===== src/rtl/simon_engine_if.sv =====
// simon_engine_if: connections between the Simon engine and its random source, sequence memory, buttons and LEDs
interface simon_engine_if #(
   parameter int NUM_COLORS = 4,
   parameter int MAX_LEN    = 10
);
   localparam int CW = NUM_COLORS > 2 ? $clog2(NUM_COLORS) : 1;
   localparam int AW = MAX_LEN > 2 ? $clog2(MAX_LEN) : 1;
   logic [CW-1:0]         rnd_val;
   logic [CW-1:0]         seq_val;
   logic                  btn_valid;
   logic [CW-1:0]         btn_val;
   logic                  write_en;
   logic [AW-1:0]         wr_addr;
   logic [CW-1:0]         wr_data;
   logic [AW-1:0]         rd_addr;
   logic                  rnd_enable;
   logic [NUM_COLORS-1:0] led;
   logic                  error_led;
   logic                  win_led;
   logic [AW:0]           score;
   modport master (
      input  rnd_val, seq_val, btn_valid, btn_val,
      output write_en, wr_addr, wr_data, rd_addr, rnd_enable, led, error_led, win_led, score
   );
   modport slave (
      output rnd_val, seq_val, btn_valid, btn_val,
      input  write_en, wr_addr, wr_data, rd_addr, rnd_enable, led, error_led, win_led, score
   );
endinterface


===== src/rtl/simon_engine.sv =====
// simon_engine: Simon game controller that generates, replays and checks a random colour sequence
module simon_engine #(
   parameter int NUM_COLORS    = 4,
   parameter int MAX_LEN       = 10,
   parameter int ON_TICKS      = 1,
   parameter int OFF_TICKS     = 1,
   parameter int TIMEOUT_TICKS = 8
) (
   input logic clk_tick,
   input logic reset,
   simon_engine_if.master bus
);
   localparam int CW   = NUM_COLORS > 2 ? $clog2(NUM_COLORS) : 1;
   localparam int AW   = MAX_LEN > 2 ? $clog2(MAX_LEN) : 1;
   localparam int TMAX = ON_TICKS > OFF_TICKS ? (ON_TICKS > TIMEOUT_TICKS ? ON_TICKS : TIMEOUT_TICKS)
                                              : (OFF_TICKS > TIMEOUT_TICKS ? OFF_TICKS : TIMEOUT_TICKS);
   localparam int TW   = TMAX > 1 ? $clog2(TMAX) : 1;
   typedef logic [AW:0] idx_t;
   typedef enum logic [2:0] {S_INIT, S_SHOW_ON, S_SHOW_OFF, S_WAIT, S_CHECK, S_WIN, S_ERROR} state_t;
   localparam idx_t LEN = idx_t'(MAX_LEN);
   state_t        state_q, state_d;
   idx_t          init_idx_q, init_idx_d;
   idx_t          round_len_q, round_len_d;
   idx_t          play_idx_q, play_idx_d;
   idx_t          input_idx_q, input_idx_d;
   idx_t          score_q, score_d;
   logic [TW-1:0] timer_q, timer_d;
   logic [CW-1:0] btn_q, btn_d;
   logic [CW-1:0] wr_data_q, wr_data_d;
   logic [AW-1:0] wr_addr_q, wr_addr_d;
   logic [AW-1:0] rd_addr_q, rd_addr_d;
   logic          write_en_q, write_en_d;
   logic          rnd_enable_q, rnd_enable_d;
   logic          error_q, error_d;
   logic          win_q, win_d;
   idx_t          play_nxt, input_nxt;
   assign play_nxt  = play_idx_q + idx_t'(1);
   assign input_nxt = input_idx_q + idx_t'(1);
   // state and datapath registers, cleared asynchronously so a reset aborts any write at once
   always_ff @(posedge clk_tick or posedge reset) begin
      if (reset) begin
         state_q      <= S_INIT;
         init_idx_q   <= '0;
         round_len_q  <= '0;
         play_idx_q   <= '0;
         input_idx_q  <= '0;
         score_q      <= '0;
         timer_q      <= '0;
         btn_q        <= '0;
         wr_data_q    <= '0;
         wr_addr_q    <= '0;
         rd_addr_q    <= '0;
         write_en_q   <= 1'b0;
         rnd_enable_q <= 1'b0;
         error_q      <= 1'b0;
         win_q        <= 1'b0;
      end else begin
         state_q      <= state_d;
         init_idx_q   <= init_idx_d;
         round_len_q  <= round_len_d;
         play_idx_q   <= play_idx_d;
         input_idx_q  <= input_idx_d;
         score_q      <= score_d;
         timer_q      <= timer_d;
         btn_q        <= btn_d;
         wr_data_q    <= wr_data_d;
         wr_addr_q    <= wr_addr_d;
         rd_addr_q    <= rd_addr_d;
         write_en_q   <= write_en_d;
         rnd_enable_q <= rnd_enable_d;
         error_q      <= error_d;
         win_q        <= win_d;
      end
   end
   // next state: fill memory, replay the round, then collect and judge presses
   always_comb begin
      state_d      = state_q;
      init_idx_d   = init_idx_q;
      round_len_d  = round_len_q;
      play_idx_d   = play_idx_q;
      input_idx_d  = input_idx_q;
      score_d      = score_q;
      timer_d      = timer_q;
      btn_d        = btn_q;
      wr_data_d    = wr_data_q;
      wr_addr_d    = wr_addr_q;
      rd_addr_d    = rd_addr_q;
      write_en_d   = 1'b0;
      rnd_enable_d = 1'b0;
      error_d      = error_q;
      win_d        = win_q;
      case (state_q)
         S_INIT: begin
            if (init_idx_q < LEN) begin
               write_en_d   = 1'b1;
               rnd_enable_d = 1'b1;
               wr_addr_d    = init_idx_q[AW-1:0];
               wr_data_d    = bus.rnd_val;
               init_idx_d   = init_idx_q + idx_t'(1);
            end else begin
               round_len_d = idx_t'(1);
               play_idx_d  = '0;
               rd_addr_d   = '0;
               timer_d     = '0;
               state_d     = S_SHOW_ON;
            end
         end
         S_SHOW_ON: begin
            timer_d = timer_q == TW'(ON_TICKS - 1) ? '0 : timer_q + TW'(1);
            state_d = timer_q == TW'(ON_TICKS - 1) ? S_SHOW_OFF : S_SHOW_ON;
         end
         S_SHOW_OFF: begin
            timer_d = timer_q + TW'(1);
            if (timer_q == TW'(OFF_TICKS - 1)) begin
               timer_d = '0;
               if (play_nxt < round_len_q) begin
                  play_idx_d = play_nxt;
                  rd_addr_d  = play_nxt[AW-1:0];
                  state_d    = S_SHOW_ON;
               end else begin
                  input_idx_d = '0;
                  rd_addr_d   = '0;
                  state_d     = S_WAIT;
               end
            end
         end
         S_WAIT: begin
            if (bus.btn_valid) begin
               btn_d   = bus.btn_val;
               state_d = S_CHECK;
            end else if (TIMEOUT_TICKS != 0 && timer_q == TW'(TIMEOUT_TICKS - 1)) begin
               error_d = 1'b1;
               state_d = S_ERROR;
            end else begin
               timer_d = timer_q + TW'(1);
            end
         end
         S_CHECK: begin
            if (btn_q != bus.seq_val) begin
               error_d = 1'b1;
               state_d = S_ERROR;
            end else if (input_nxt < round_len_q) begin
               input_idx_d = input_nxt;
               rd_addr_d   = input_nxt[AW-1:0];
               timer_d     = '0;
               state_d     = S_WAIT;
            end else begin
               score_d = round_len_q;
               if (round_len_q == LEN) begin
                  win_d   = 1'b1;
                  state_d = S_WIN;
               end else begin
                  round_len_d = round_len_q + idx_t'(1);
                  play_idx_d  = '0;
                  rd_addr_d   = '0;
                  timer_d     = '0;
                  state_d     = S_SHOW_ON;
               end
            end
         end
         S_WIN, S_ERROR: begin
            if (bus.btn_valid) begin
               error_d    = 1'b0;
               win_d      = 1'b0;
               score_d    = '0;
               init_idx_d = '0;
               state_d    = S_INIT;
            end
         end
         default: state_d = S_INIT;
      endcase
   end
   // outputs: registered strobes and indicators, LED decoded from the state register
   always_comb begin
      bus.led        = state_q == S_SHOW_ON ? NUM_COLORS'(1) << bus.seq_val : '0;
      bus.write_en   = write_en_q;
      bus.wr_addr    = wr_addr_q;
      bus.wr_data    = wr_data_q;
      bus.rd_addr    = rd_addr_q;
      bus.rnd_enable = rnd_enable_q;
      bus.error_led  = error_q;
      bus.win_led    = win_q;
      bus.score      = score_q;
   end
endmodule


===== src/flat_wrapper.sv =====
// flat-port wrapper written by rule: the top's interface ports become plain ports
module simon_engine_flat 
#(
   parameter int NUM_COLORS    = 4,
   parameter int MAX_LEN       = 10,
   parameter int ON_TICKS      = 1,
   parameter int OFF_TICKS     = 1,
   parameter int TIMEOUT_TICKS = 8
)
  (clk_tick, reset, bus_rnd_val, bus_seq_val, bus_btn_valid, bus_btn_val, bus_write_en, bus_wr_addr, bus_wr_data, bus_rd_addr, bus_rnd_enable, bus_led, bus_error_led, bus_win_led, bus_score);
  simon_engine_if #(.NUM_COLORS(NUM_COLORS), .MAX_LEN(MAX_LEN)) bus_i ();
  input logic clk_tick;
  input logic reset;
  input wire logic [$bits(bus_i.rnd_val)-1:0] bus_rnd_val;
  input wire logic [$bits(bus_i.seq_val)-1:0] bus_seq_val;
  input wire logic [$bits(bus_i.btn_valid)-1:0] bus_btn_valid;
  input wire logic [$bits(bus_i.btn_val)-1:0] bus_btn_val;
  output wire logic [$bits(bus_i.write_en)-1:0] bus_write_en;
  output wire logic [$bits(bus_i.wr_addr)-1:0] bus_wr_addr;
  output wire logic [$bits(bus_i.wr_data)-1:0] bus_wr_data;
  output wire logic [$bits(bus_i.rd_addr)-1:0] bus_rd_addr;
  output wire logic [$bits(bus_i.rnd_enable)-1:0] bus_rnd_enable;
  output wire logic [$bits(bus_i.led)-1:0] bus_led;
  output wire logic [$bits(bus_i.error_led)-1:0] bus_error_led;
  output wire logic [$bits(bus_i.win_led)-1:0] bus_win_led;
  output wire logic [$bits(bus_i.score)-1:0] bus_score;
  assign bus_i.rnd_val = bus_rnd_val;
  assign bus_i.seq_val = bus_seq_val;
  assign bus_i.btn_valid = bus_btn_valid;
  assign bus_i.btn_val = bus_btn_val;
  assign bus_write_en = bus_i.write_en;
  assign bus_wr_addr = bus_i.wr_addr;
  assign bus_wr_data = bus_i.wr_data;
  assign bus_rd_addr = bus_i.rd_addr;
  assign bus_rnd_enable = bus_i.rnd_enable;
  assign bus_led = bus_i.led;
  assign bus_error_led = bus_i.error_led;
  assign bus_win_led = bus_i.win_led;
  assign bus_score = bus_i.score;
  simon_engine #(.NUM_COLORS(NUM_COLORS), .MAX_LEN(MAX_LEN), .ON_TICKS(ON_TICKS), .OFF_TICKS(OFF_TICKS), .TIMEOUT_TICKS(TIMEOUT_TICKS)) u_core (.clk_tick(clk_tick), .reset(reset), .bus(bus_i));
endmodule

===== config.mk =====
export PLATFORM = ihp-sg13g2
export DESIGN_NAME = simon_engine_flat
export DESIGN_NICKNAME = d
export VERILOG_FILES = /design/src/rtl/simon_engine_if.sv /design/src/rtl/simon_engine.sv /design/src/flat_wrapper.sv
export SDC_FILE = /design/constraint.sdc
export NUM_CORES = 1
export LEC_CHECK = 0
export ABC_AREA = 1
export BUFFER_PORTS_ARGS = -buffer_cell sg13g2_buf_2
export CORE_UTILIZATION = 30
export DETAILED_ROUTE_END_ITERATION = 6
export PLACE_DENSITY_LB_ADDON = 0.25
export SLEW_MARGIN = 25
export SYNTH_ARGS = -nofsm -noshare
export SYNTH_HDL_FRONTEND = slang
export SYNTH_SLANG_ARGS = --single-unit
export TNS_END_PERCENT = 1

===== constraint.sdc =====
create_clock -name clk_tick -period 2.2 [get_ports clk_tick]
set_clock_uncertainty 0.1 [all_clocks]
set_input_delay 0.22 -clock clk_tick [delete_from_list [all_inputs] [get_ports clk_tick]]
set_output_delay 0.22 -clock clk_tick [all_outputs]
set_load 0.01 [all_outputs]

==> results.md, run 1 <==
- STA classifies the critical path startpoint as a register.
- For the final routed database, the setup TNS stands at 0 ns.
- The number of CTS-inserted buffers is 9.
- Relative to the synthesized area, the layout overhead comes to 10.12%.
- The remaining design rule violation count is 0.
- The number of buffers inserted for hold repair after clock tree synthesis is 0.
- By count the netlist is led by 73 x sg13g2_nand2_1, 46 x sg13g2_dfrbpq_1, 42 x sg13g2_inv_1.
- Setup repair after global routing left no endpoint under its margin.
- The number of gates resized after CTS is 0.
- The post-route fraction of the period consumed by the critical path is 74.96%.
- The number of DRC markers after the initial detailed-route iteration is roughly 150.
- Entering global routing, the biggest net connects 9 pins.
- The clock root buffer master is sg13g2_buf_4.
- In the synthesized netlist, the number of instances is roughly 330.
- Static timing analysis puts the maximum clock frequency at approximately 0.6 GHz.
- The residual antenna-violating net count after detailed routing is 0.
- The worst vdd rail ir drop is around 5600 uV.
- After clock tree synthesis, the setup repair step added 0 buffers.
- The max-fanout violation count is 0.
- The final design instance area without fill is ~0.0051 mm^2.
- In the routed layout, each cell is associated on average with a via count of slightly below 6.
- Counting I/O delays and the setup requirement, the final critical path takes roughly 1.6 ns.
- The initial antenna violation count was 0.
- For this run, the number of Yosys warnings is 1.
- The number of placement rows is 32.
- The weighted congestion at the end of routability-driven global placement is 0.5242.
- Detailed placement ended at an HPWL of just under 7000 um.
- The most common cell in the synthesized netlist is sg13g2_nand2_1.
- The count of vias placed by the detailed router is around 2300.
- The clock insertion delay at the later pin of the skew report is approximately 0.24 ns.
- The count of state elements after synthesis is 46.
- The number of hold-slack violations in the final timing report is 0.
- Across the run, the number of max-cap violations was 0.
- The average cell area after synthesis is between 10 and 15 um^2.
- The number of global-route vias before repair is between 2000 and 2500.
- The number of nets handed over by synthesis was 343.
- Sequential cells were found to cover between 40% and 50% of the synthesized design area.
- Data arrives at the worst endpoint at approximately 1.7 ns.
- sg13g2_dfrbpq_1 takes more of the synthesized area than any other cell.
- In this run the horizontal extent of the chip is 159.6 um.
- The routed wire length is 8528 um.
- The synthesized netlist contains 27 unique library cells.
- For the pin with the worst max-slew slack, the measured transition is 0.3789 ns.
- 32 I/O pins were placed.
- The power per standard cell area is 552.9 mW/mm^2.
- The total number of tap cells is 0.
- The top fanout value on the critical path is 7.
- The type of the most critical hold path is in -> reg.
- The total count of max-transition violations in the final report is 0.
- The maximum clock path buffer count is 2.
- Summing all placed instances gives a cell area of about 0.005 mm^2.
- The share of final-layout standard cells stronger than drive strength 1 is ~17%.
- From bottom edge to top edge, the die measures 159.6 um.
- Setup violations remaining at the end of the flow were counted as 0.
- The kind of end point of the critical path is a register.
- For this configuration, the core starts out at a cell density of 30.98%.
- Headroom to the max-slew limit came out at a little over four fifths.
- The die covers about 0.025 mm^2.
- By area the synthesized netlist is led by sg13g2_dfrbpq_1 48%, sg13g2_nand2_1 11%, sg13g2_nor2_1 6.2%, sg13g2_inv_1 4.9%, sg13g2_o21ai_1 4.9%.
- The worst setup path is of the reg -> reg kind.
- The overall overflow remaining after global route is 0.
- The most used flip-flop cell after synthesis is sg13g2_dfrbpq_1.
- The leakage dissipation is between 600 and 700 nW.
- The clock tree from TritonCTS is built.
- The clock sink count is 46.
- The average detailed-routed wire length per instance is approximately 22 um.
- The number of H-tree levels is 3.
- The repair_antennas step left the layout with diodes totalling 0.
- The total of buffers placed on input and output ports is 31.
- The first detailed-routing pass ran for 4 iterations.
- Across every metal layer, demand over resource in global routing totals under 10%.
- The region available for standard cell placement spans ~0.015 mm^2.
- The portion of synthesized cell area occupied by the leading cell type is around half.
- The cell area that synthesis handed to floorplanning was around 0.0047 mm^2.
- The run finished with clean final reports.
- The global-route wire length before repair is between 10000 and 15000 um.
- The total number of nets in the final design is roughly 390.
- The required time of the critical path is 2.22 ns.
- The clock slew seen by the registers of the worst setup and hold paths is roughly 0.050 ns.
sequential cells by signal (all words and copies together) (netlist names):
register,count
u_core.play_idx_q,5
u_core.timer_q,3
u_core.bus.rd_addr,4
u_core.btn_q,2
u_core.bus.score,5
u_core.bus.win_led,1
u_core.bus.wr_addr,4
u_core.bus.error_led,1
u_core.bus.wr_data,2
u_core.state_q,3
u_core.init_idx_q,5
u_core.input_idx_q,5
u_core.round_len_q,5
u_core.bus.write_en,1
worst max-delay path, cell delays in order, from the launching register on:
cell	delay [ns]
sg13g2_dfrbpq_1	0.24
sg13g2_nor2_2	0.08
sg13g2_inv_2	0.08
sg13g2_nor2_2	0.09
sg13g2_nand2_1	0.08
sg13g2_nand2_1	0.13
sg13g2_a21oi_1	0.13
sg13g2_nor2b_1	0.13
sg13g2_nand3_1	0.27
sg13g2_inv_2	0.09
sg13g2_nand2_1	0.06
sg13g2_nand2_1	0.04
final timing paths:
check / from / slack (ns) / depth (start not counted) / to
setup / recovery: u_core.state_q[1] / 0.55 / 11 / u_core.play_idx_q[0]
setup reg to reg: u_core.state_q[1] / 0.55 / 11 / u_core.play_idx_q[0]
min in group asynchronous: reset / 0.28 / 2 / u_core.state_q[0]
hold / removal: bus_btn_val[0] / 0.07 / 2 / u_core.btn_q[0]
hold reg to reg: u_core.init_idx_q[4] / 0.19 / 2 / u_core.init_idx_q[4]
max in group asynchronous: reset / 1.28 / 4 / u_core.round_len_q[4]
metrics by stage:
| stage | cells | utilization [%] | power, mW | hold slack (ns) | setup WS [ns] |
|---|---|---|---|---|---|
| detailed placement | 372 | 33.18 | 2.512 | 0.1737 | 0.5013 |
| global placement | 372 | 33.18 | 2.511 | 0.1694 | 0.4964 |
| finish | 383 | 34.12 | 2.837 | 0.07320 | 0.5508 |
| global route | 383 | 34.12 | 3.032 | 0.04494 | 0.2964 |
| floorplan | 334 | - | 2.234 | 0.1593 | 0.8636 |
| CTS | 383 | 34.12 | 2.857 | 0.05905 | 0.5535 |
report_power, final:
part           internal [mW]  switching [mW]
registers               1.46           0.108
logic                  0.323           0.609
clock network          0.153           0.186
total                   1.93           0.903
layout make-up:
cell class              count  area (um^2)
inverters                  47        264.9
multi-input cells         237         2108
repair buffers             42        362.9
clock buffers               9        130.6
clock inverters             2        10.89
fillers                  1008         9907
flip-flops and latches     46         2253
logic make-up after synthesis:
| family | share of synthesized area [%] |
|---|---|
| and+or+nand+nor | 31.89 |
| DFF | 48.37 |
| buffers and inverters | 6.387 |
| AOI/OAI and AO/OA | 9.538 |
| muxes | 1.947 |
| xor gates and xnor gates | 1.869 |
routing by layer:
layer	global-route usage, %	routed length [um]
Metal2	11.89	4465
Metal4	0	130
Metal3	7.746	3932
Metal5	0	0
cell usage in the layout, fill, tap and decap left out, types with 2 or more instances in the layout:
cell type         n
sg13g2_inv_2      5
sg13g2_mux2_1     5
sg13g2_o21ai_1   25
sg13g2_nand2_1   73
sg13g2_a21oi_1   13
sg13g2_buf_4      9
sg13g2_a22oi_1    4
sg13g2_dfrbpq_1  46
sg13g2_nor3_1    15
sg13g2_a21oi_2    2
sg13g2_buf_2     32
sg13g2_xnor2_1    5
sg13g2_nand3_1   22
sg13g2_nor2_2     5
sg13g2_nor2_1    40
sg13g2_and2_1     2
sg13g2_nand2b_1   3
sg13g2_inv_1     44
sg13g2_nand4_1    5
sg13g2_nand2_2   11
sg13g2_buf_1     10
Note: power is estimated with default switching activity, not from simulation.
==> run 2: changes to the inputs <==
--- a/config.mk
+++ b/config.mk
@@ -5,7 +5,7 @@
 export SDC_FILE = /design/constraint.sdc
 export NUM_CORES = 1
 export LEC_CHECK = 0
-export ABC_AREA = 1
+export ABC_AREA = 0
 export BUFFER_PORTS_ARGS = -buffer_cell sg13g2_buf_2
 export CORE_UTILIZATION = 30
 export DETAILED_ROUTE_END_ITERATION = 6
==> constraint.sdc (replaced) <==
create_clock -name clk_tick -period 1.6 [get_ports clk_tick]
set_clock_uncertainty 0.1 [all_clocks]
set_input_delay 0.16 -clock clk_tick [delete_from_list [all_inputs] [get_ports clk_tick]]
set_output_delay 0.16 -clock clk_tick [all_outputs]
set_load 0.01 [all_outputs]
==> run 2 against run 1 <==
  * The flow now finishes with violations (negative setup slack)
  * Total power up 92%
  * Die area rose by 12%
  * Wire length up 30%
  * Core utilization increased by 3.0 points
  * Register-to-register slack got worse by 0.73 ns
  * Synthesized area rose by 15%
  * Global-route usage up 0.69 points
  * Combinational power rose to 2.8 times the previous value
  * Count of clock-buffer cells in the layout stayed put
==> results.md, run 2 <==
- The portion of the post-synthesis area used by sequential elements is 41.92% (-6.4 points).
- The post-route worst setup slack came to -0.1756 ns (-0.7264 ns).
- The normalized max-slew margin was 89.62% (+4.7 points).
- The area of the core is 0.01765 mm^2 (+17%).
- The simple-gate share of the synthesized area is 27.07% (-4.8 points).
- The worst vdd rail ir drop came to 10950 uV (+95%).
- The estimated wirelength of the detail-placed design is 8721 um (+29%).
- The final design instance area without fill is 0.006557 mm^2 (+28%).
- The total net switching power is 1.879 mW (+110%).
- The clock slew seen by the registers of the worst setup and hold paths is 0.05 ns (about the same).
- The utilization of the core after routing came to 37.14% (+3.0 points).
- TritonCTS built the clock tree.
- The vias per cell is 5.959 (about the same).
- The pin count of the biggest net entering global routing is 9 (unchanged).
- The total of buffers placed on input and output ports is 31 (unchanged).
- The internal power summed over all cells is 3.564 mW (+84%).
- The post-synthesis cell area is 0.005376 mm^2 (+15%).
- The residual antenna-violating net count after detailed routing is 0 (unchanged).
- The weighted congestion at the end of routability-driven global placement is 0.5007 (-4.5%).
- The total global routing track utilization came to 5.477% (+0.69 points).
- The share of final-layout standard cells stronger than drive strength 1 is 18.05% (+0.82 points).
- The largest stage delay on the critical path is 0.21 ns (-0.06 ns).
- The xor and xnor fraction of the mapped netlist area came to 3.240% (+1.4 points).
- The combined area of the multi-input logic cells was 0.002829 mm^2 (+34%).
- The leakage dissipation is 717.3 nW (+13%).
- The number of different library cells in the post-synthesis netlist is 34 (+26%).
- The number of cells after detailed placement is 471 (+27%).
- The dominant synthesized flop cell is sg13g2_dfrbpq_1.
- The number of failing setup endpoints in the final timing report was 30 (+30).
- The number of hold-slack violations in the final timing report was 0 (unchanged).
- The instance count of the mapped netlist is 365 (+9.3%).
- The buffering stage count on the worst path with inverters included is 5 (+3).
- The top fanout value on the critical path was 4 (-3).
- The overall overflow remaining after global route was 0 (unchanged).
- The clock root buffer master is sg13g2_buf_4.
- The switching power as a share of total power is 34.52% (+2.7 points).
- The number of placement rows came to 35 (+9.4%).
- The kind of launch point of the worst setup path is a register.
- The average cell area after synthesis is 14.73 um^2 (+5.6%).
- The type of the most critical hold path is in -> reg.
- The clock insertion delay at the later pin of the skew report was 0.24 ns (about the same).
- The multiplexer share of the synthesized area was 4.050% (+2.1 points).
- The peak clock frequency supported by timing is 0.5632 GHz (-7.1%).
- The synthesized design spends more area on one cell type than any other, namely sg13g2_dfrbpq_1.
- The relative contribution of sequential cells to total power is 43.8% (-11 points).
- The first-pass detailed-route iteration total is 4 (unchanged).
- The clock network fraction of design power is 8.6% (-3.4 points).
- The combinational fraction of design power is 47.6% (+15 points).
- The number of CTS-inserted buffers is 9 (unchanged).
- The combinational family with the most area after synthesis is simple AND/OR/NAND/NOR gates.
- The worst path arrival time is 1.75 ns (+0.08 ns).
- The post-route minimum period was 1.776 ns (+0.1264 ns).
- Setup repair after global routing could not meet its margin everywhere.
- The number of primary I/O pins is 32 (unchanged).
- The global-route wire length before repair is 18150 um (+29%).
- The pre-CTS setup slack came to -0.1644 ns (-0.6657 ns).
- The power per standard cell area is 830.2 mW/mm^2 (+50%).
- The initial cell density of the core is 30.45% (-0.53 points).
- The chip width is 168.9 um (+5.8%).
- The max-cap check violation count is 0 (unchanged).
- The total number of tap cells is 0 (unchanged).
- The flow ran to the end, but the final reports show violations.
- The critical path's slowest cell is sg13g2_dfrbpq_2.
- In the layout the commonest cells are 81 x sg13g2_buf_1, 48 x sg13g2_o21ai_1, 48 x sg13g2_buf_2, 43 x sg13g2_dfrbpq_1, 36 x sg13g2_nand2_1.
- The initial antenna violation count came to 0 (unchanged).
- The final reports fail on negative setup slack.
- The antenna diode count came to 0 (unchanged).
- The post-route fraction of the period consumed by the critical path is 111.0% (+36 points).
- The remaining design rule violation count is 0 (unchanged).
- The total number of yosys warnings was 1 (unchanged).
- The type of the worst setup path is reg -> reg.
- Grouping stages by cell kind, the critical path spends the most delay in compound AO/OA/AOI/OAI gates.
- The count of state elements after synthesis was 46 (unchanged).
- The routed wire length is 11060 um (+30%).
- The cell area after placement came to 0.006156 mm^2 (+23%).
- The max-fanout violation count is 0 (unchanged).
- After synthesis, the cell types taking the most area are sg13g2_dfrbpq_1 42%, sg13g2_o21ai_1 8.1%, sg13g2_nand2_1 5.5%, sg13g2_mux2_1 4.1%, sg13g2_nand3_1 4.1%.
- The average detailed-routed wire length per instance is 22.43 um (+0.75%).
- The portion of synthesized cell area occupied by the leading cell type is 41.92% (-6.4 points).
- The most common cell in the synthesized netlist is sg13g2_o21ai_1.
- The area of the die is 0.02852 mm^2 (+12%).
- The final hold slack came to 0.1132 ns (+0.04001 ns).
- The number of DRC markers after the initial detailed-route iteration came to 119 (-22%).
- The number of global-route vias before repair is 3039 (+31%).
- The compound-cell area share of the yosys netlist came to 16.39% (+6.9 points).
- The die height is 168.9 um (+5.8%).
- The number of H-tree levels is 3 (unchanged).
- The maximum clock path buffer count was 2 (unchanged).
- The count of fill cells added during filler insertion is 1167 (+16%).
- The total number of nets in the final design came to 502 (+28%).
- The post-synthesis net count is 374 (+9.0%).
- Traced cell by cell, the critical path runs through buf_2 -> nor2b_2 -> a221oi_1 -> buf_2 -> a221oi_1 -> nor4_2 -> o21ai_1 -> buf_2 -> buf_2 -> nor3_2 -> buf_1 -> a221oi_1.
- Ranked by instance count, the synthesized netlist is headed by 48 x sg13g2_o21ai_1, 46 x sg13g2_dfrbpq_1, 41 x sg13g2_nand2_1.
- The total area of sequential cells was 0.002259 mm^2 (+0.24%).
- The count of vias placed by the detailed router is 2938 (+29%).
- The area added between synthesis and finish is 21.97%.
- The most used cell along the critical path is sg13g2_buf_2.
- The required time of the critical path is 1.58 ns (-0.64 ns).
- The library cell used most frequently in the layout, excluding fill and tap cells, is sg13g2_buf_1.
- The total count of max-transition violations in the final report came to 0 (unchanged).
- The worst setup path is captured at a register.
- The clock sink count is 46 (unchanged).
- The slew at the pin closest to its max-slew limit is 0.2603 ns (-0.1186 ns).
- The final instance count without filler cells is 493 (+29%).
## run 2: what timing repair did
action | CTS | global route
pin swaps | 20 | 16
setup buffers | 2 | 6
endpoints found under the hold margin | 0 | 4
hold buffers | 0 | 4
gates resized for setup | 15 | 14
setup endpoints to repair | 31 | 36
## run 2: cell families (layout without fill, tap and decap cells)
kind of cell | count (synthesis) | count (layout)
AND/OR/NAND/NOR | 163 | 163
AO/OA/AOI/OAI | 87 | 87
buffers and inverters | 45 | 173
XOR/XNOR | 12 | 12
multiplexers | 12 | 12
flip-flops | 46 | 46
## run 2: final cells by class
type	instances	area share, %
Timing Repair Buffer	138	18.26
Clock inverter	2	0.1660
Clock buffer	9	1.992
Inverter	24	1.992
Sequential cell	46	34.45
Multi-Input combinational cell	274	43.14
## run 2: path summary, 6_finish.rpt
kind                                         endpoint             startpoint  slack, ns  cells past startpoint
worst max-delay path            u_core.round_len_q[0]  u_core.round_len_q[1]      -0.18                     12
worst min-delay path             u_core.bus.error_led          bus_btn_valid       0.11                      4
worst max register to register  u_core.round_len_q[0]  u_core.round_len_q[1]      -0.18                     12
worst min register to register   u_core.init_idx_q[4]   u_core.init_idx_q[4]       0.18                      1
max in group asynchronous       u_core.input_idx_q[1]                  reset       0.89                      4
min in group asynchronous         u_core.bus.score[0]                  reset       0.12                      2
## run 2: metrics by stage
stage               setup TNS, ns  power (mW)
floorplan                 -0.1479       4.009
global placement           -4.268       4.802
detailed placement         -3.484       4.813
CTS                        -3.047       5.364
global route               -7.199       5.841
finish                     -3.958       5.444
## run 2: power groups by stage
| stage | sequential (mW) | clock, mW | combinational [mW] |
|---|---|---|---|
| after floorplan | 2.38 | 0 | 1.62 |
| after global placement | 2.39 | 0 | 2.41 |
| after detailed placement | 2.40 | 0 | 2.41 |
| after CTS | 2.38 | 0.488 | 2.49 |
| after global routing | 2.42 | 0.540 | 2.88 |
| final | 2.38 | 0.470 | 2.59 |
## run 2: routing by layer
layer,global-route usage [%],vias to the layer above,wire length [um]
Metal5,0,-,0
Metal2,13.19,1315,5835
Metal3,9.137,48,4969
Metal1,-,1575,-
Metal4,0,0,256
## run 2: worst register-to-register path, stage by stage, from the launching register on
cell,delay (ns)
sg13g2_dfrbpq_2,0.21
sg13g2_buf_2,0.08
sg13g2_nor2b_2,0.09
sg13g2_a221oi_1,0.07
sg13g2_buf_2,0.11
sg13g2_a221oi_1,0.19
sg13g2_nor4_2,0.09
sg13g2_o21ai_1,0.18
sg13g2_buf_2,0.14
sg13g2_buf_2,0.08
sg13g2_nor3_2,0.04
sg13g2_buf_1,0.07
sg13g2_a221oi_1,0.16
==> run 3: changes to the inputs <==
--- a/config.mk
+++ b/config.mk
@@ -7,7 +7,7 @@
 export LEC_CHECK = 0
 export ABC_AREA = 0
 export BUFFER_PORTS_ARGS = -buffer_cell sg13g2_buf_2
-export CORE_UTILIZATION = 30
+export CORE_UTILIZATION = 41
 export DETAILED_ROUTE_END_ITERATION = 6
 export PLACE_DENSITY_LB_ADDON = 0.25
 export SLEW_MARGIN = 25
==> constraint.sdc (replaced) <==
create_clock -name clk_tick -period 1.5 [get_ports clk_tick]
set_clock_uncertainty 0.1 [all_clocks]
set_input_delay 0.15 -clock clk_tick [delete_from_list [all_inputs] [get_ports clk_tick]]
set_output_delay 0.15 -clock clk_tick [all_outputs]
set_load 0.01 [all_outputs]
==> run 3 against run 2 <==
  * Cell area increased by 0.58%
  * Register-to-register slack worse by 0.05 ns
  * First-iteration DRC count up 55%
  * Sequential share of layout area fell by 0.12 points
  * Die area fell by 22%
  * The run still ends with negative setup slack unresolved
  * Cell count is 1.4% higher
  * Highest routed layer unchanged
  * Setup slack worse by 0.047 ns
  * Global-route usage rose by 1.4 points
  * Clock power grew 7.9%
  * Largest cell class unchanged
  * Critical path type unchanged
==> results.md, run 3 (synthesis results as in run 2) <==
- The first-pass detailed-route iteration total is 4 (unchanged).
- In the layout the commonest cells are 83 x sg13g2_buf_1, 52 x sg13g2_buf_2, 48 x sg13g2_o21ai_1, 40 x sg13g2_dfrbpq_1, 38 x sg13g2_nand2_1.
- The count of fill cells added during filler insertion was 753 (-35%).
- The number of placement rows is 29 (-17%).
- The final design instance area without fill came to 0.006595 mm^2 (+0.58%).
- The remaining design rule violation count is 0 (unchanged).
- The slew at the pin closest to its max-slew limit is 0.2454 ns (-0.01496 ns).
- The type of the most critical hold path is in -> async.
- The global-route wire length before repair is 17750 um (-2.2%).
- The power per standard cell area is 887.6 mW/mm^2 (+6.9%).
- The most frequent standard cell in the layout excluding fill and tap cells is sg13g2_buf_1.
- The final-layout setup total negative slack is -5.192 ns (-1.234 ns).
- The area of the core is 0.01252 mm^2 (-29%).
- The most used cell along the critical path is sg13g2_o21ai_1.
- The clock network fraction of design power is 8.7% (about the same).
- The kind of end point of the critical path is a register.
- The total of buffers placed on input and output ports is 31 (unchanged).
- The post-route worst setup slack is -0.2222 ns (-0.04662 ns).
- The maximum clock path buffer count is 2 (unchanged).
- The combined area of the multi-input logic cells is 0.002812 mm^2 (-0.58%).
- The number of global-route vias before repair came to 3016 (-0.76%).
- The initial antenna violation count is 0 (unchanged).
- The clock insertion delay at the later pin of the skew report came to 0.24 ns (about the same).
- The flow ran to the end, but the final reports show violations.
- The gate family responsible for the most delay along the worst path is compound AO/OA/AOI/OAI gates.
- The internal power summed over all cells is 3.842 mW (+7.8%).
- The overall overflow remaining after global route is 0 (unchanged).
- By startpoint and endpoint, the worst setup path is classified as reg -> reg.
- The clock slew seen by the registers of the worst setup and hold paths came to 0.05 ns (about the same).
- The antenna diode count is 0 (unchanged).
- The total number of nets in the final design came to 509 (+1.4%).
- The top fanout value on the critical path is 8 (+4).
- The tree is rooted in a sg13g2_buf_4.
- The total count of max-transition violations in the final report is 0 (unchanged).
- The number of hold-slack violations in the final timing report is 0 (unchanged).
- The final instance count without filler cells is 500 (+1.4%).
- The required time of the critical path is 1.50 ns (-0.08 ns).
- The pin count of the biggest net entering global routing was 9 (unchanged).
- The average detailed-routed wire length per instance is 21.86 um (-2.6%).
- The total number of tap cells is 0 (unchanged).
- The checks that failed: negative setup slack.
- The critical path's slowest cell is sg13g2_dfrbpq_2.
- The number of cells after detailed placement is 477 (+1.3%).
- The area added between synthesis and finish is 22.68%.
- The number of failing setup endpoints in the final timing report came to 30 (unchanged).
- The chip width is 149.5 um (-11%).
- The vias per cell is 5.916 (-0.73%).
- The number of H-tree levels is 3 (unchanged).
- The residual antenna-violating net count after detailed routing is 0 (unchanged).
- The final hold slack is 0.06803 ns (-0.04518 ns).
- The die height came to 149.5 um (-11%).
- STA classifies the critical path startpoint as a register.
- The count of vias placed by the detailed router is 2958 (+0.68%).
- The weighted congestion at the end of routability-driven global placement is 0.4965 (-0.84%).
- The overall power of the completed layout is 5.854 mW (+7.5%).
- The buffering stage count on the worst path with inverters included is 3 (-2).
- Setup repair after global routing could not meet its margin everywhere.
- The max-cap check violation count is 0 (unchanged).
- The relative contribution of sequential cells to total power was 43.4% (-0.4 points).
- The total net switching power came to 2.012 mW (+7.1%).
- The worst path arrival time is 1.72 ns (-0.03 ns).
- The largest stage delay on the critical path was 0.19 ns (-0.02 ns).
- The share of final-layout standard cells stronger than drive strength 1 is 19.40% (+1.3 points).
- Traced cell by cell, the critical path runs through buf_2 -> or2_1 -> o21ai_1 -> a221oi_1 -> nor4_2 -> o21ai_1 -> buf_4 -> o21ai_1 -> buf_4 -> nand2_2 -> o21ai_1.
- The post-route fraction of the period consumed by the critical path is 114.8% (+3.8 points).
- The number of primary I/O pins is 32 (unchanged).
- The normalized max-slew margin is 90.21% (+0.60 points).
- The utilization of the core after routing is 52.67% (+16 points).
- The total global routing track utilization is 6.890% (+1.4 points).
- The leakage dissipation came to 397.2 nW (-45%).
- The initial cell density of the core is 42.93% (+12 points).
- The post-route minimum period was 1.722 ns (-0.05338 ns).
- The routed wire length was 10930 um (-1.2%).
- The number of DRC markers after the initial detailed-route iteration was 185 (+55%).
- The clock tree from TritonCTS is built.
- The peak clock frequency supported by timing is 0.5806 GHz (+3.1%).
- The number of CTS-inserted buffers is 9 (unchanged).
- The area of the die was 0.02235 mm^2 (-22%).
- The switching power as a share of total power is 34.37% (-0.15 points).
- The total area of sequential cells was 0.002264 mm^2 (+0.24%).
- The max-fanout violation count came to 0 (unchanged).
- The pre-CTS setup slack was -0.2560 ns (-0.09164 ns).
- The combinational fraction of design power came to 47.9% (+0.3 points).
- The cell area after placement is 0.006207 mm^2 (+0.83%).
- The worst vdd rail ir drop is 11560 uV (+5.6%).
- The estimated wirelength of the detail-placed design is 8514 um (-2.4%).
- The clock sink count is 46 (unchanged).
[run 3: changes by cell type in the layout (fill, tap and decap cells not counted), moves of 2 or more]
cell	change
sg13g2_dfrbpq_1	-3
sg13g2_buf_1	+2
sg13g2_buf_4	+3
sg13g2_buf_2	+4
sg13g2_dfrbpq_2	+3
sg13g2_buf_8	-2
sg13g2_nor2b_2	+2
sg13g2_nor2b_1	-2
sg13g2_nand2_1	+2
sg13g2_nand2_2	-2
[run 3: power by group through the flow]
| stage | Combinational, mW | Clock (mW) | Sequential, mW |
|---|---|---|---|
| after floorplan | 1.73 | 0 | 2.54 |
| after global placement | 2.54 | 0 | 2.55 |
| after detailed placement | 2.58 | 0 | 2.56 |
| after CTS | 2.69 | 0.527 | 2.54 |
| after global routing | 3.10 | 0.577 | 2.59 |
| final | 2.80 | 0.507 | 2.54 |
[run 3: per-layer routing]
| metal | vias to the layer above | wire length [um] | GRT usage (%) |
|---|---|---|---|
| Metal1 | 1584 | - | - |
| Metal2 | 1315 | 5787 | 17.04 |
| Metal3 | 59 | 4820 | 11.14 |
| Metal4 | 0 | 321 | 0 |
| Metal5 | - | 0 | 0 |
[run 3: repair_timing]
item	in CTS	in global routing
setup buffers	7	1
gates cloned	0	0
gates resized for setup	9	19
hold buffers	4	0
hold endpoints to repair	4	0
pin swaps	22	20
setup endpoints to repair	29	42
[run 3: worst paths after layout]
| kind | startpoint | endpoint | slack, ns | cells after the start |
|---|---|---|---|---|
| max reg2reg | u_core.round_len_q[0] | u_core.bus.rd_addr[2] | -0.22 | 11 |
| max in group asynchronous | reset | u_core.play_idx_q[2] | 0.83 | 4 |
| min | reset | u_core.bus.wr_addr[0] | 0.07 | 2 |
| min in group clk_tick | bus_btn_valid | u_core.bus.error_led | 0.12 | 4 |
| min reg2reg | u_core.init_idx_q[4] | u_core.init_idx_q[4] | 0.18 | 1 |
| max | u_core.round_len_q[0] | u_core.bus.rd_addr[2] | -0.22 | 11 |
[run 3: final cells by class]
type / count / area share [%]
clock buffer: 9 / 1.981
clock inverter: 2 / 0.1651
inverter: 24 / 2.008
multi-input combinational: 274 / 42.64
sequential: 46 / 34.33
timing repair buffer: 145 / 18.87
[run 3: worst register-to-register path: stages (launching register included)]
cell	delay, ns
sg13g2_dfrbpq_2	0.19
sg13g2_buf_2	0.08
sg13g2_or2_1	0.11
sg13g2_o21ai_1	0.19
sg13g2_a221oi_1	0.15
sg13g2_nor4_2	0.17
sg13g2_o21ai_1	0.11
sg13g2_buf_4	0.12
sg13g2_o21ai_1	0.12
sg13g2_buf_4	0.15
sg13g2_nand2_2	0.04
sg13g2_o21ai_1	0.04
